## config.mk

```make
export PLATFORM = asap7
export DESIGN_NAME = rv32i_lsu_flat
export DESIGN_NICKNAME = d
export VERILOG_FILES = /design/src/rtl/rv32i_pkg.sv /design/src/rtl/rv32i_lsu_if.sv /design/src/rtl/rv32i_lsu_align.sv /design/src/rtl/rv32i_lsu.sv /design/src/flat_wrapper.sv
export SDC_FILE = /design/constraint.sdc
export NUM_CORES = 1
export LEC_CHECK = 0
export ABC_AREA = 1
export BUFFER_PORTS_ARGS = -buffer_cell BUFx2_ASAP7_75t_R
export CAP_MARGIN = 25
export CORE_ASPECT_RATIO = 1.4
export CORE_UTILIZATION = 48
export CORNER = TC
export DETAILED_ROUTE_END_ITERATION = 12
export GPL_TIMING_DRIVEN = 0
export PLACE_DENSITY = 0.78
export SETUP_SLACK_MARGIN = 2.0
export SYNTH_ARGS = -nofsm -noshare
export SYNTH_HDL_FRONTEND = slang
export SYNTH_SLANG_ARGS = --single-unit
```

## constraint.sdc

```tcl
# times in ps, capacitances in fF
create_clock -name clk -period 310 [get_ports clk]
set_input_delay 93 -clock clk [delete_from_list [all_inputs] [get_ports clk]]
set_output_delay 93 -clock clk [all_outputs]
set_load 1 [all_outputs]
```

## src/rtl/rv32i_pkg.sv

```systemverilog
// Shared types and constants for the RV32I load/store unit: FSM states,
// funct3 size codes, byte-mask constants and the funct3 legality check.
package rv32i_pkg;

  typedef enum logic [1:0] {
    S_IDLE = 2'd0,
    S_REQ  = 2'd1,
    S_DONE = 2'd2
  } state_t;

  localparam logic [2:0] F3_B  = 3'b000;
  localparam logic [2:0] F3_H  = 3'b001;
  localparam logic [2:0] F3_W  = 3'b010;
  localparam logic [2:0] F3_BU = 3'b100;
  localparam logic [2:0] F3_HU = 3'b101;

  localparam logic [3:0] MASK_NONE = 4'b0000;
  localparam logic [3:0] MASK_B0   = 4'b0001;
  localparam logic [3:0] MASK_LO   = 4'b0011;
  localparam logic [3:0] MASK_HI   = 4'b1100;
  localparam logic [3:0] MASK_ALL  = 4'b1111;

  // Stores only have signed-size encodings; the unsigned ones are load-only.
  function automatic logic f3_supported(input logic [2:0] f3, input logic we);
    logic ok;
    ok = 1'b0;
    case (f3)
      F3_B, F3_H, F3_W: ok = 1'b1;
      F3_BU, F3_HU:     ok = !we;
      default:          ok = 1'b0;
    endcase
    return ok;
  endfunction

endpackage

```

## src/rtl/rv32i_lsu_if.sv

```systemverilog
// Data-memory request/ready port between the load/store unit and memory.
interface rv32i_lsu_if #(
  parameter int unsigned ADDR_W = 32,
  parameter int unsigned DATA_W = 32
);
  logic                  mem_req_o;
  logic                  mem_we_o;
  logic [ADDR_W-1:0]     mem_addr_o;
  logic [DATA_W-1:0]     mem_wdata_o;
  logic [DATA_W/8-1:0]   mem_wmask_o;
  logic                  mem_ready_i;
  logic [DATA_W-1:0]     mem_rdata_i;

  modport master (
    output mem_req_o, mem_we_o, mem_addr_o, mem_wdata_o, mem_wmask_o,
    input  mem_ready_i, mem_rdata_i
  );

  modport slave (
    input  mem_req_o, mem_we_o, mem_addr_o, mem_wdata_o, mem_wmask_o,
    output mem_ready_i, mem_rdata_i
  );
endinterface

```

## src/rtl/rv32i_lsu_align.sv

```systemverilog
// Combinational byte-lane logic: store replication/write mask and
// load extraction with sign/zero extension.
module rv32i_lsu_align
  import rv32i_pkg::*;
(
  input  logic [2:0]  st_f3,
  input  logic [1:0]  st_lane,
  input  logic [31:0] st_data,
  output logic [31:0] st_wdata_c,
  output logic [3:0]  st_mask_c,
  input  logic [2:0]  ld_f3,
  input  logic [1:0]  ld_lane,
  input  logic [31:0] ld_rdata,
  output logic [31:0] ld_data_c
);

  logic [1:0]  ld_shift;
  logic [31:0] ld_sh;

  // Store path: replicate the datum across lanes and enable only its bytes.
  always_comb begin
    st_wdata_c = st_data;
    st_mask_c  = MASK_NONE;
    case (st_f3)
      F3_B: begin
        st_wdata_c = {4{st_data[7:0]}};
        st_mask_c  = MASK_B0 << st_lane;
      end
      F3_H: begin
        st_wdata_c = {2{st_data[15:0]}};
        st_mask_c  = st_lane[1] ? MASK_HI : MASK_LO;
      end
      F3_W:    st_mask_c = MASK_ALL;
      default: st_mask_c = MASK_NONE;
    endcase
  end

  // Load path: halfwords ignore addr[0], words ignore both low bits.
  always_comb begin
    ld_shift  = 2'b00;
    ld_data_c = '0;
    case (ld_f3)
      F3_B, F3_BU: ld_shift = ld_lane;
      F3_H, F3_HU: ld_shift = {ld_lane[1], 1'b0};
      default:     ld_shift = 2'b00;
    endcase
    ld_sh = ld_rdata >> {ld_shift, 3'b000};
    case (ld_f3)
      F3_B:    ld_data_c = {{24{ld_sh[7]}}, ld_sh[7:0]};
      F3_BU:   ld_data_c = {24'h0, ld_sh[7:0]};
      F3_H:    ld_data_c = {{16{ld_sh[15]}}, ld_sh[15:0]};
      F3_HU:   ld_data_c = {16'h0, ld_sh[15:0]};
      F3_W:    ld_data_c = ld_rdata;
      default: ld_data_c = '0;
    endcase
  end

endmodule

```

## src/rtl/rv32i_lsu.sv

```systemverilog
// RV32I multi-cycle load/store unit (IDLE -> REQ -> DONE).
// Define LSU_MISALIGN_TRAP_EN to trap misaligned H/W accesses via misaligned_o.
module rv32i_lsu
  import rv32i_pkg::*;
#(
  parameter int unsigned ADDR_W = 32,
  parameter int unsigned DATA_W = 32
) (
  input  logic              clk,
  input  logic              rst,
  input  logic              req_valid_i,
  input  logic              is_load_i,
  input  logic              is_store_i,
  input  logic [2:0]        funct3_i,
  input  logic [ADDR_W-1:0] addr_i,
  input  logic [DATA_W-1:0] store_data_i,
  output logic              stall_o,
  output logic              done_o,
  output logic [DATA_W-1:0] load_data_o,
  output logic              access_err_o,
`ifdef LSU_MISALIGN_TRAP_EN
  output logic              misaligned_o,
`endif
  rv32i_lsu_if.master       mem
);

  state_t            state_q, state_d;
  logic [ADDR_W-1:0] addr_q, addr_d;
  logic [2:0]        f3_q, f3_d;
  logic              we_q, we_d;
  logic [DATA_W-1:0] wdata_q, wdata_d;
  logic [3:0]        wmask_q, wmask_d;
  logic [DATA_W-1:0] ld_q, ld_d;
  logic              err_q, err_d;
  logic [31:0]       st_wdata_c, ld_data_c;
  logic [3:0]        st_mask_c;

`ifdef LSU_MISALIGN_TRAP_EN
  logic mis_q, mis_d;
  logic misalign_c;

  assign misalign_c = ((funct3_i[1:0] == 2'b01) && addr_i[0]) ||
                      ((funct3_i[1:0] == 2'b10) && (addr_i[1:0] != 2'b00));
  assign misaligned_o = mis_q;
`endif

  rv32i_lsu_align u_align (
    .st_f3      (funct3_i),
    .st_lane    (addr_i[1:0]),
    .st_data    (store_data_i),
    .st_wdata_c (st_wdata_c),
    .st_mask_c  (st_mask_c),
    .ld_f3      (f3_q),
    .ld_lane    (addr_q[1:0]),
    .ld_rdata   (mem.mem_rdata_i),
    .ld_data_c  (ld_data_c)
  );

  // Next-state and datapath capture; stall_o is the only combinational output.
  always_comb begin
    state_d = state_q;
    addr_d  = addr_q;
    f3_d    = f3_q;
    we_d    = we_q;
    wdata_d = wdata_q;
    wmask_d = wmask_q;
    ld_d    = ld_q;
    err_d   = err_q;
`ifdef LSU_MISALIGN_TRAP_EN
    mis_d   = mis_q;
`endif
    stall_o = 1'b0;
    case (state_q)
      S_IDLE: begin
        if (req_valid_i && (is_load_i || is_store_i)) begin
          stall_o = 1'b1;
          addr_d  = addr_i;
          f3_d    = funct3_i;
          we_d    = is_store_i;
          wdata_d = st_wdata_c;
          wmask_d = is_store_i ? st_mask_c : MASK_NONE;
          if (!f3_supported(funct3_i, is_store_i)) begin
            err_d   = 1'b1;
            ld_d    = '0;
            state_d = S_DONE;
          end
`ifdef LSU_MISALIGN_TRAP_EN
          else if (misalign_c) begin
            mis_d   = 1'b1;
            state_d = S_DONE;
          end
`endif
          else begin
            state_d = S_REQ;
          end
        end
      end
      S_REQ: begin
        stall_o = 1'b1;
        if (mem.mem_ready_i) begin
          if (!we_q) ld_d = ld_data_c;
          state_d = S_DONE;
        end
      end
      S_DONE: begin
        err_d   = 1'b0;
`ifdef LSU_MISALIGN_TRAP_EN
        mis_d   = 1'b0;
`endif
        state_d = S_IDLE;
      end
      default: state_d = S_IDLE;
    endcase
  end

  always_ff @(posedge clk) begin
    if (rst) begin
      state_q <= S_IDLE;
      addr_q  <= '0;
      f3_q    <= '0;
      we_q    <= 1'b0;
      wdata_q <= '0;
      wmask_q <= '0;
      ld_q    <= '0;
      err_q   <= 1'b0;
`ifdef LSU_MISALIGN_TRAP_EN
      mis_q   <= 1'b0;
`endif
    end else begin
      state_q <= state_d;
      addr_q  <= addr_d;
      f3_q    <= f3_d;
      we_q    <= we_d;
      wdata_q <= wdata_d;
      wmask_q <= wmask_d;
      ld_q    <= ld_d;
      err_q   <= err_d;
`ifdef LSU_MISALIGN_TRAP_EN
      mis_q   <= mis_d;
`endif
    end
  end

  assign done_o          = (state_q == S_DONE);
  assign access_err_o    = err_q;
  assign load_data_o     = ld_q;
  assign mem.mem_req_o   = (state_q == S_REQ);
  assign mem.mem_we_o    = we_q;
  assign mem.mem_addr_o  = {addr_q[ADDR_W-1:2], 2'b00};
  assign mem.mem_wdata_o = wdata_q;
  assign mem.mem_wmask_o = wmask_q;

endmodule

```

## src/flat_wrapper.sv

```systemverilog
// flat-port wrapper written by rule: the top's interface ports become plain ports
module rv32i_lsu_flat import rv32i_pkg::*;
#(
  parameter int unsigned ADDR_W = 32,
  parameter int unsigned DATA_W = 32
)
  (clk, rst, req_valid_i, is_load_i, is_store_i, funct3_i, addr_i, store_data_i, stall_o, done_o, load_data_o, access_err_o, mem_mem_req_o, mem_mem_we_o, mem_mem_addr_o, mem_mem_wdata_o, mem_mem_wmask_o, mem_mem_ready_i, mem_mem_rdata_i);
  rv32i_lsu_if #(.ADDR_W(ADDR_W), .DATA_W(DATA_W)) mem_i ();
  input  logic clk;
  input  logic rst;
  input  logic req_valid_i;
  input  logic is_load_i;
  input  logic is_store_i;
  input  logic [2:0] funct3_i;
  input  logic [ADDR_W-1:0] addr_i;
  input  logic [DATA_W-1:0] store_data_i;
  output logic stall_o;
  output logic done_o;
  output logic [DATA_W-1:0] load_data_o;
  output logic access_err_o;
  output wire logic [$bits(mem_i.mem_req_o)-1:0] mem_mem_req_o;
  output wire logic [$bits(mem_i.mem_we_o)-1:0] mem_mem_we_o;
  output wire logic [$bits(mem_i.mem_addr_o)-1:0] mem_mem_addr_o;
  output wire logic [$bits(mem_i.mem_wdata_o)-1:0] mem_mem_wdata_o;
  output wire logic [$bits(mem_i.mem_wmask_o)-1:0] mem_mem_wmask_o;
  input wire logic [$bits(mem_i.mem_ready_i)-1:0] mem_mem_ready_i;
  input wire logic [$bits(mem_i.mem_rdata_i)-1:0] mem_mem_rdata_i;
  assign mem_mem_req_o = mem_i.mem_req_o;
  assign mem_mem_we_o = mem_i.mem_we_o;
  assign mem_mem_addr_o = mem_i.mem_addr_o;
  assign mem_mem_wdata_o = mem_i.mem_wdata_o;
  assign mem_mem_wmask_o = mem_i.mem_wmask_o;
  assign mem_i.mem_ready_i = mem_mem_ready_i;
  assign mem_i.mem_rdata_i = mem_mem_rdata_i;
  rv32i_lsu #(.ADDR_W(ADDR_W), .DATA_W(DATA_W)) u_core (.clk(clk), .rst(rst), .req_valid_i(req_valid_i), .is_load_i(is_load_i), .is_store_i(is_store_i), .funct3_i(funct3_i), .addr_i(addr_i), .store_data_i(store_data_i), .stall_o(stall_o), .done_o(done_o), .load_data_o(load_data_o), .access_err_o(access_err_o), .mem(mem_i));
endmodule
```

-- Word level (Yosys, flattened, before mapping)
Cells that the tools add are included.
- register bits: 107
- input port bits: 105
- output and inout bits: 105
- word-level logic and storage cells: 63
- equal/unequal tests: 14
- shifts and indexed selects: 2
- multiplexer cells: 23
- reductions and logical operators: 16
- operator list (operator ; count):
    one-hot mux 32 bit (5 select lines) ; 1
    two-way mux 32 bit ; 4
    one-hot mux 32 bit (2 select lines) ; 2
    right shift 32 x 5 -> 16 bit ; 1
    equality test 3 bit (second input constant) ; 4
    one-hot mux 4 bit (3 select lines) ; 1
    two-way mux 4 bit ; 2
    one-hot mux 2 bit (2 select lines) ; 2
    equality test 3 x 1 -> 1 bit (second input constant) ; 2
    equality test 3 x 2 -> 1 bit (second input constant) ; 2
    logical NOT 3 bit ; 2
    two-way mux 2 bit ; 3
    one-hot mux 1 bit (2 select lines) ; 3
    OR reduction 2 bit ; 3
    two-way mux 1 bit ; 5
    AND reduction 5 bit ; 1
    != test 2 x 1 -> 1 bit (second input constant) ; 2
    != test 2 bit (second input constant) ; 2
    AND reduction 2 bit ; 2
    nonzero test 2 bit ; 2
    left shift 1 x 2 -> 4 bit (first input constant) ; 1
    AND reduction 3 bit ; 1
    OR reduction 3 bit ; 1
    equality test 2 x 1 -> 1 bit (second input constant) ; 1
    other kinds (5) ; 5

-- Logic depth before layout (Yosys ltp)
Gate-level depths: netlist (run 1).
- word-level depth: 8
- gate-level depth with buffers: 10
- gate-level depth less buffers: 9

-- Cells and area by module
From an unflattened synthesis (run 1), not the netlist that was laid out.
- cell total of the unflattened synthesis: 859
- area total of the unflattened synthesis: 99.581 sq um
- by module, submodules not included (module ; times used ; cells each ; area an instance (sq um) ; seq. area each (sq um)):
    rv32i_lsu ; 1 ; 593 ; 72.288 ; 31.201
    rv32i_lsu_align ; 1 ; 266 ; 27.294 ; 0.000

-- Worst setup path before layout (run 1)
No wires, ideal clock.
- path kind: input -> output
- from: in is_load_i
- to: out stall_o
- arrival time: 229.8 ps
- data required time: 217.0 ps
- setup slack: -12.8 ps
- cell stages on the path: 6
- path buffers: 2
- cells stage by stage: OAI21x1 > NOR2x1 > INVx1 > BUFx2 > BUFx2 > NAND2x1
- word-level cells in the longest chain between the ends: 4
- RTL lines (what ; RTL line ; text):
    start, declared ; flat_wrapper.sv:12 ; input logic is_load_i;
    logical OR 1 bit ; rv32i_lsu.sv:75 ; if (req_valid_i && (is_load_i || is_store_i)) begin
    logical AND 1 bit ; rv32i_lsu.sv:75 ;
    two-way mux 1 bit ; rv32i_lsu.sv:75 ;
    one-hot mux 1 bit (2 select lines) ; rv32i_lsu.sv:73 ; case (state_q)
    end, declared ; flat_wrapper.sv:17 ; output logic stall_o;
Every way passes these cells.

-- Worst setup path after layout (run 1)
- from: reg u_core.state_q[0]
- to: out stall_o
- word-level cells in the longest chain between the ends: 2
- elaborated cells on any way between the ends: 3
- those cells by class: 1 x eq/ne; 1 x mux; 1 x reduce/logical
- RTL lines (what ; RTL line ; text):
    start, declared ; rv32i_lsu.sv:27 ; state_t state_q, state_d;
    start signal, assigned ; rv32i_lsu.sv:130 ; state_q <= state_d;
    equality test 2 x 1 -> 1 bit or logical NOT 2 bit (tied branches) ; rv32i_lsu.sv:73 ;
    one-hot mux 1 bit (2 select lines) (*) ; rv32i_lsu.sv:73 ;
Every way passes the cells marked *; elsewhere a longest branch is shown, timed or not.

==> results of run 1 <==
==> registers in the layout (all words and copies together) (netlist names) <==
signal,flops
u_core.addr_q,32
u_core.load_data_o,32
u_core.mem.mem_wdata_o,32
u_core.mem.mem_wmask_o,4
u_core.f3_q,3
u_core.state_q,2
u_core.access_err_o,1
u_core.mem.mem_we_o,1
==> metrics by stage <==
| stage | total power [µW] | setup TNS [ps] | hold WS, ps |
|---|---|---|---|
| after floorplan | 715 | 0 | 70.9 |
| after global placement | 799 | -255 | 69.1 |
| after detailed placement | 800 | -356 | 68.8 |
| after CTS | 1030 | -26.3 | 38.0 |
| after global routing | 1060 | -42.3 | 34.0 |
| final | 1030 | -19.7 | 39.7 |
==> per-layer routing <==
layer / global-route usage [%] / vias up / share of wire [%]
M7: 0 / - / 0
M6: 0 / 0 / 0
M5: 4.03 / 0 / 5.0
M4: 5.30 / 112 / 13
M3: 22.4 / 441 / 49
M2: 20.8 / 3622 / 33
M1: - / 2894 / -
==> placed cells by master, fill, tap and decap left out, types with 3 or more instances in the layout <==
| cell type | n |
|---|---|
| OR3x1 | 4 |
| AND3x1 | 11 |
| OA21x2 | 138 |
| INVx2 | 4 |
| BUFx3 | 15 |
| NAND2x1 | 92 |
| AO21x1 | 38 |
| BUFx4 | 9 |
| NOR2x2 | 3 |
| NAND3x2 | 3 |
| INVx1 | 119 |
| AOI21x1 | 50 |
| AO22x1 | 8 |
| BUFx6f | 4 |
| DFFHQNx1 | 106 |
| OAI21x1 | 44 |
| BUFx2 | 274 |
| NOR2x1 | 30 |
| AND2x2 | 30 |
| BUFx4f | 4 |
==> power breakdown <==
group | switching [µW] | internal [µW]
clock network | 155 | 82.5
logic | 176 | 164
registers | 9.61 | 445
==> cell families (layout without fill, tap and decap cells) <==
| kind of cell | after synthesis | in the layout | synth area share, % |
|---|---|---|---|
| AO/OA/AOI/OAI | 280 | 280 | 32.9 |
| buffers and inverters | 206 | 441 | 13.3 |
| AND/OR/NAND/NOR | 182 | 182 | 19.1 |
| flip-flops | 107 | 107 | 34.6 |
| other | 1 | 2 | 0.0486 |
==> final cells by class <==
type	instances	area share [%]
multi-input cells	462	41.9
flip-flops and latches	107	27.8
repair buffers	221	14.6
plain buffers	77	5.63
inverters	127	5.12
well taps	118	3.06
clock buffers	11	1.06
clock inverters	5	0.739
tie cells	2	0.0778
==> worst min path at each step <==
| stage | endpoint | slack, ps | depth (start not counted) |
|---|---|---|---|
| 2_1_floorplan | u_core.load_data_o[0] | 71 | 3 |
| 3_5_place_dp | u_core.load_data_o[5] | 69 | 3 |
| 6_report | u_core.addr_q[3] | 40 | 2 |
| 3_3_place_gp | u_core.load_data_o[1] | 69 | 3 |
| 5_1_grt | u_core.addr_q[3] | 34 | 2 |
| 4_1_cts | u_core.addr_q[16] | 38 | 2 |
==> what timing repair did <==
item	4_1_cts	5_1_grt
gates resized for setup	9	15
endpoints found under the setup margin	1	19
pin swaps	1	4
hold buffers	0	0
setup buffers	5	9
endpoints found under the hold margin	0	0
==> critical path, cell delays in order (launching register included) <==
cell and delay, ps:
DFFHQNx2 69, AND2x4 25, INVx3 8, NOR2x2 13
INVx3 15, NAND2x1 10, BUFx3 19
==> impl_metrics.tcl, run 1 <==
set metrics [dict create \
    worstHoldStart "addr_i[3]" \
    gp_congestion 0.557 \
    setup_slack_ps -13.0 \
    wl_m4_um 275 \
    ys_ff_latch 107 \
    regToRegSetupSlack_ps 6 \
    drcViolationCount 0 \
    power_density_mw_per_mm2 9180 \
    wl_per_cell_um 1.90 \
    yosysSeqAreaShare_pct 34.6 \
    firstDrtPassIters 3 \
    r2r_start "u_core.state_q[1]" \
    synth_ff_type "DFFHQNx1" \
    fillers 1025 \
    setup_viol 2 \
    cp-startpoint "u_core.state_q[0]" \
    drive_gt1_share_pct 49.9 \
    outcome "finished with violations" \
    crit_path_end_kind "output pin" \
    hpwl_um 1710 \
    worst_slew_pin_slew_ps 121 \
    clock-sinks 107 \
    drt-initial-drc-count 57 \
    clockBufferDepth 2 \
    start_util_pct 49.2 \
    die_y_um 18.2 \
    netlist.area_leader.share_pct 34.6 \
    synth.most_common_cell "OA21x2" \
    endpoint "stall_o" \
    final_area_um2 112 \
    min_period_over_period_pct 104 \
    rsz0062_at_grt "true" \
    hold_viol_final 0 \
    fin_nets 1112 \
    insertion_delay_ps 68 \
    required_ps 217 \
    tritoncts "built" \
    ant_nets 0 \
    clk_pin_slew_ps 36 \
    core_um2 183 \
    final_cells 1130 \
    design.die.area_um2 247 \
    path_class "register to output pin" \
    placed_area_um2 109 \
    critPathLaunchType "register" \
    die_x_um 13.6 \
    seqCellArea_um2 31.2 \
    routed_wl_um 2150 \
    syn-cell-area_um2 90.1 \
    hold_path_class "primary input to register" \
    yosys.area.top_type "DFFHQNx1" \
    grt_max_degree 20 \
    synth_async_sr_flop_share_pct 0 \
    area_growth_pct 24.9 \
    port-buffer-count 207 \
    vias_per_cell 6.26 \
    rows 59 \
    m3_length_um 1050 \
    fin_crit_ps 323 \
    relSlewSlack_pct 62.2 \
    netlist_top_cells_count "138 x OA21x2, 123 x INVx1, 107 x DFFHQNx1" \
    drt-m2-wl_um 712 \
    crit-reg2reg-capture "u_core.load_data_o[10]" \
    htreeDepth 3 \
    syn_inst 776 \
    fmax_mhz 3100 \
    ys.warnings.count 1 \
    cp_max_fo 3 \
    cts_buffers 9 \
    pre_cts_slack_ps -71.3 \
    placedCellCount 1102 \
    overflow 0 \
    vias 7069 \
    reg2reg_depth 11 \
    synth_area_leaders "DFFHQNx1 35%, OA21x2 16%, NAND2x1 9.0%, AOI21x1 6.5%, INVx1 6.0%" \
    worstPathArrival_ps 230 \
    n_antenna_cell 0 \
    postSynthAreaPerCell_um2 0.116 \
    violations "setup timing" \
    synth.distinct_cells 28 \
    cts_root_buffer "BUFx4" \
    clock_skew_ps 4.70 \
    grt_pass1_wl_um 3330 \
    track_usage_pct 10.7 \
    io_pins 210 \
    p_leak_uw 0.105 \
    slew_viol_final 0 \
    grt_pass1_vias 6940 \
    cap_violations 0 \
    irDropWorstVdd_mv 2.82 \
    final_util_pct 61.4 \
    multi_input_area_um2 47.2 \
]
No activity file was read; power rests on OpenSTA's default activity.
==> run 2: changes to the inputs <==
--- a/config.mk
+++ b/config.mk
@@ -7,12 +7,13 @@
 export LEC_CHECK = 0
 export ABC_AREA = 1
 export BUFFER_PORTS_ARGS = -buffer_cell BUFx2_ASAP7_75t_R
-export CAP_MARGIN = 25
+export CAP_MARGIN = 20
 export CORE_ASPECT_RATIO = 1.4
 export CORE_UTILIZATION = 48
 export CORNER = TC
 export DETAILED_ROUTE_END_ITERATION = 12
 export GPL_TIMING_DRIVEN = 0
+export MAX_ROUTING_LAYER = M5
 export PLACE_DENSITY = 0.78
 export SETUP_SLACK_MARGIN = 2.0
 export SYNTH_ARGS = -nofsm -noshare
==> impl_metrics.tcl, run 2 (synthesis gave the netlist of run 1 again) <==
set metrics [dict create \
    setup_slack_ps -12.8 \
    core_um2 183 \
    area_growth_pct 24.9 \
    fin_crit_ps 323 \
    clock-sinks 107 \
    fin_nets 1112 \
    required_ps 217 \
    grt_max_degree 20 \
    rsz0062_at_grt "true" \
    min_period_over_period_pct 104 \
    wl_per_cell_um 1.90 \
    drcViolationCount 0 \
    critPathLaunchType "register" \
    slew_viol_final 0 \
    cts_root_buffer "BUFx4" \
    fillers 1025 \
    hold_path_class "primary input to register" \
    ant_nets 0 \
    regToRegSetupSlack_ps 6 \
    clockBufferDepth 2 \
    overflow 0 \
    path_class "register to output pin" \
    final_util_pct 61.4 \
    rows 59 \
    r2r_start "u_core.state_q[1]" \
    cts_buffers 9 \
    start_util_pct 49.2 \
    multi_input_area_um2 47.2 \
    final_common_cell "BUFx2" \
    firstDrtPassIters 3 \
    cp_max_fo 3 \
    switchingPower_uw 341 \
    fmax_mhz 3100 \
    p_int_uw 691 \
    worstPathArrival_ps 230 \
    port-buffer-count 207 \
    power_density_mw_per_mm2 9180 \
    cp-startpoint "u_core.state_q[0]" \
    worst_slew_pin_slew_ps 119 \
    mostFrequentLayoutCells "274 x BUFx2, 138 x OA21x2, 119 x INVx1" \
    tritoncts "built" \
    track_usage_pct 14.0 \
    p_leak_uw 0.105 \
    irDropWorstVdd_mv 2.83 \
    setup_viol 2 \
    drt-initial-drc-count 44 \
    grt_pass1_wl_um 3330 \
    cap_violations 0 \
    die_x_um 13.6 \
    insertion_delay_ps 68 \
    hpwl_um 1710 \
    vias_per_cell 6.27 \
    n_antenna_cell 0 \
    clock_power_share_pct 23.1 \
    worstHoldStart "addr_i[3]" \
    clk_pin_slew_ps 36 \
    drive_gt1_share_pct 49.9 \
    outcome "finished with violations" \
    hold_buffers 0 \
    io_pins 210 \
    violations "setup timing" \
    pwr-share-seq_pct 44.0 \
    seqCellArea_um2 31.2 \
    gp_congestion 0.605 \
    die_y_um 18.2 \
    relSlewSlack_pct 62.8 \
    routed_wl_um 2150 \
    htreeDepth 3 \
    grt_pass1_vias 6928 \
    clock_skew_ps 4.83 \
    design.die.area_um2 247 \
    hold_viol_final 0 \
    pre_cts_slack_ps -71.4 \
    p_sw_share_pct 33.0 \
    vias 7084 \
    fin_worst_hold_slack_ps 40.1 \
    crit_path_end_kind "output pin" \
    comb_power_share_pct 32.9 \
]
## run 2: cell counts in the layout (fill, tap and decap cells not counted)
Identical to the previous run, type by type.
## run 2: critical path, stage by stage (launching register included)
cell,delay (ps)
DFFHQNx2,69
AND2x4,25
INVx3,8
NOR2x2,13
INVx3,15
NAND2x1,10
BUFx3,19
## run 2: final cells by class
type,count,share of cell area (%)
Tap cell,118,3.06
Tie cell,2,0.0778
Buffer,77,5.63
Timing Repair Buffer,221,14.6
Multi-Input combinational cell,462,41.9
Clock inverter,5,0.739
Inverter,127,5.12
Clock buffer,11,1.06
Sequential cell,107,27.8
## run 2: what timing repair did
action | 4_1_cts | 5_1_grt
setup buffers | 5 | 9
cloned | 0 | 0
setup endpoints to repair | 1 | 19
resized for setup | 9 | 15
pin swaps | 1 | 4
## run 2: through the flow
| step | TNS (ps) | cell area (µm²) | std cells | total power (µW) |
|---|---|---|---|---|
| floorplan | 0 | 90.2 | 777 | 715 |
| global placement | -257 | 109 | 1102 | 799 |
| detailed placement | -360 | 109 | 1102 | 800 |
| CTS | -26.4 | 111 | 1122 | 1030 |
| global route | -42.3 | 112 | 1130 | 1060 |
| finish | -19.1 | 112 | 1130 | 1030 |
## run 2: power groups by stage
stage               registers, µW  logic (µW)  clock network (µW)
finish                        454         340                 238
global route                  455         356                 251
CTS                           455         332                 241
detailed placement            473         327                   0
global placement              473         326                   0
floorplan                     472         242                   0
## run 2: metal layers
metal | GRT usage (%) | part of all wire, % | up-vias | wire (µm)
M1 | - | - | 2894 | -
M3 | 22.4 | 49 | 450 | 1050
M2 | 21.3 | 34 | 3620 | 728
M5 | 4.00 | 5.3 | 0 | 114
M4 | 4.64 | 12 | 120 | 256
M7 | - | 0 | - | 0
M6 | - | 0 | 0 | 0
## run 2: worst paths after layout
| kind | endpoint | depth (start not counted) |
|---|---|---|
| worst min register to register | u_core.load_data_o[1] | 3 |
| worst max register to register | u_core.load_data_o[10] | 11 |
| worst max-delay path | stall_o | 6 |
| worst min-delay path | u_core.addr_q[3] | 2 |
==> run 3: changes to the inputs <==
--- a/config.mk
+++ b/config.mk
@@ -9,13 +9,15 @@
 export BUFFER_PORTS_ARGS = -buffer_cell BUFx2_ASAP7_75t_R
 export CAP_MARGIN = 20
 export CORE_ASPECT_RATIO = 1.4
-export CORE_UTILIZATION = 48
+export CORE_UTILIZATION = 49
 export CORNER = TC
 export DETAILED_ROUTE_END_ITERATION = 12
 export GPL_TIMING_DRIVEN = 0
 export MAX_ROUTING_LAYER = M5
-export PLACE_DENSITY = 0.78
+export PLACE_DENSITY = 0.79
 export SETUP_SLACK_MARGIN = 2.0
 export SYNTH_ARGS = -nofsm -noshare
 export SYNTH_HDL_FRONTEND = slang
+export SYNTH_HIERARCHICAL = 1
+export SYNTH_MINIMUM_KEEP_SIZE = 0
 export SYNTH_SLANG_ARGS = --single-unit
==> impl_metrics.tcl, run 3 <==
set metrics [dict create \
    slowest_delay_ps 58 \
    insertion_delay_ps 69 \
    synth_ff_type "DFFHQNx1" \
    fin_nets 1217 \
    path_class "register to register" \
    clock_skew_ps 5.03 \
    critPathLaunchType "register" \
    hpwl_um 1840 \
    rows 62 \
    routed_wl_um 2320 \
    grt_max_degree 17 \
    crit_family "simple AND/OR/NAND/NOR gates" \
    drt-initial-drc-count 70 \
    setup_viol 0 \
    slew_viol_final 0 \
    clock-sinks 107 \
    clockBufferDepth 2 \
    path_cells "INVx2, BUFx12f, BUFx3, NOR3x1, OAI21x1, NAND3x2, BUFx6f, NAND3x1, AND3x1, NAND3x1, AOI21x1" \
    grt_pass1_wl_um 3590 \
    netlist.area_leader.share_pct 31.3 \
    tritoncts "built" \
    hold_buffers 0 \
    firstDrtPassIters 3 \
    vias_per_cell 6.19 \
    ant_nets 0 \
    die_y_um 18.9 \
    start_util_pct 49.6 \
    design.die.area_um2 265 \
    fillers 1115 \
    cp_max_fo 6 \
    placed_area_um2 118 \
    cp_common_cell "NAND3x1" \
    cap_violations 0 \
    rsz0062_at_grt "true" \
    slowest_stage "DFFHQNx1" \
    final_common_cell "BUFx2" \
    syn-cell-area_um2 99.6 \
    netlist_top_cells_count "141 x INVx1, 141 x OA21x2, 107 x DFFHQNx1" \
    hold_viol_final 0 \
    required_ps 366 \
    vias 7682 \
    drcViolationCount 0 \
    ys.warnings.count 34 \
    worstPathArrival_ps 357 \
    yosysSeqAreaShare_pct 31.3 \
    gp_congestion 0.616 \
    synth_area_leaders "DFFHQNx1 31%, OA21x2 14%, INVx1 6.2%, BUFx2 5.9%, NOR2x1 5.7%" \
    synth_async_sr_flop_share_pct 0 \
    mostFrequentLayoutCells "282 x BUFx2, 141 x OA21x2, 139 x INVx1" \
    final_area_um2 124 \
    fmax_mhz 3320 \
    htreeDepth 3 \
    p_leak_uw 0.114 \
    fin_worst_hold_slack_ps 38.9 \
    io_pins 210 \
    ys_ff_latch 107 \
    min_period_over_period_pct 97.2 \
    synth.distinct_cells 30 \
    fin_crit_ps 301 \
    syn_inst 859 \
    clk_pin_slew_ps 33 \
    crit_path_end_kind "register" \
    outcome "completed" \
    irDropWorstVdd_mv 3.19 \
    hold_path_class "primary input to register" \
    port-buffer-count 206 \
    postSynthAreaPerCell_um2 0.116 \
    overflow 0 \
    critPathBufInv 4 \
    relSlewSlack_pct 76.9 \
    total_power_uw 1150 \
    cts_root_buffer "BUFx4" \
    die_x_um 14.0 \
    cts_buffers 9 \
    area_growth_pct 24.8 \
    core_um2 201 \
    n_antenna_cell 0 \
    wl_per_cell_um 1.87 \
    track_usage_pct 13.8 \
    power_density_mw_per_mm2 9260 \
    drive_gt1_share_pct 50.1 \
    grt_pass1_vias 7632 \
    worst_slew_pin_slew_ps 74.1 \
    yosys.area.top_type "DFFHQNx1" \
]
==> run 3: changes by cell type after synthesis, moves of 18 or more <==
| cell | before | now |
|---|---|---|
| NAND3x1 | 1 | 30 |
| NOR2x1 | 31 | 65 |
| AOI21x1 | 50 | 23 |
| AND3x1 | 11 | 54 |
| NAND2x1 | 93 | 42 |
| INVx1 | 123 | 141 |
==> run 3: worst paths after layout <==
kind                                from                endpoint  slack, ps  depth (start not counted)
setup reg to reg          u_core/f3_q[1]  u_core/load_data_o[26]          9                         11
hold reg to reg   u_core/load_data_o[26]  u_core/load_data_o[26]         63                          3
setup / recovery          u_core/f3_q[1]  u_core/load_data_o[26]          9                         11
hold / removal                       rst  u_core/load_data_o[26]         39                          2
==> run 3: worst register-to-register path: stages (launching register included) <==
cell and delay, ps:
DFFHQNx1 58, INVx2 16, BUFx12f 21, BUFx3 18
NOR3x1 19, OAI21x1 29, NAND3x2 25, BUFx6f 30
NAND3x1 13, AND3x1 32, NAND3x1 14, AOI21x1 13
==> run 3: through the flow <==
stage	TNS [ps]	setup slack, ps	std cells	utilization [%]
global route	-4.21	-4.21	1241	61.9
detailed placement	-1282	-27.7	1190	59.0
floorplan	0	0.222	860	-
global placement	-1318	-28.7	1190	59.0
finish	0	8.65	1241	61.9
CTS	0	2.55	1224	61.1
==> run 3: layout make-up <==
class / instances / area, µm² / area share (%)
clock inverter: 2 / 0.190 / 0.152
buffer: 99 / 9.16 / 7.37
multi-input combinational: 505 / 53.6 / 43.1
tap: 124 / 3.62 / 2.91
timing repair buffer: 241 / 18.3 / 14.7
inverter: 147 / 6.62 / 5.32
clock buffer: 14 / 1.55 / 1.24
sequential: 107 / 31.2 / 25.1
tie: 2 / 0.0875 / 0.0704
==> run 3: report_power, final <==
part | internal [µW] | leakage (µW) | switching [µW]
Sequential | 459 | 0.0241 | 13.3
Clock | 90.6 | 0.00209 | 139
Combinational | 225 | 0.0882 | 224
Total | 774 | 0.114 | 377
==> run 3: per-layer routing <==
layer	track usage [%]	up-vias	routed length, µm
M7	-	-	0
M6	-	0	0
M5	4.57	0	126
M4	4.92	111	253
M3	22.3	448	1160
M2	20.0	3908	783
M1	-	3215	-
==> run 3: cell families (layout without fill, tap and decap cells) <==
group	count (synthesis)	count (layout)	synth area share, %
compound gates	257	257	28.3
buf+inv	246	503	15.1
flops	107	107	31.3
other cells	1	2	0.0439
simple gates	248	248	25.2
==> run 3: repair_timing <==
item                                    in CTS  in global routing
gates resized for setup                     25                  8
cloned                                       3                  0
setup buffers                               15                 17
pin swaps                                    5                  6
endpoints found under the setup margin      33                 34
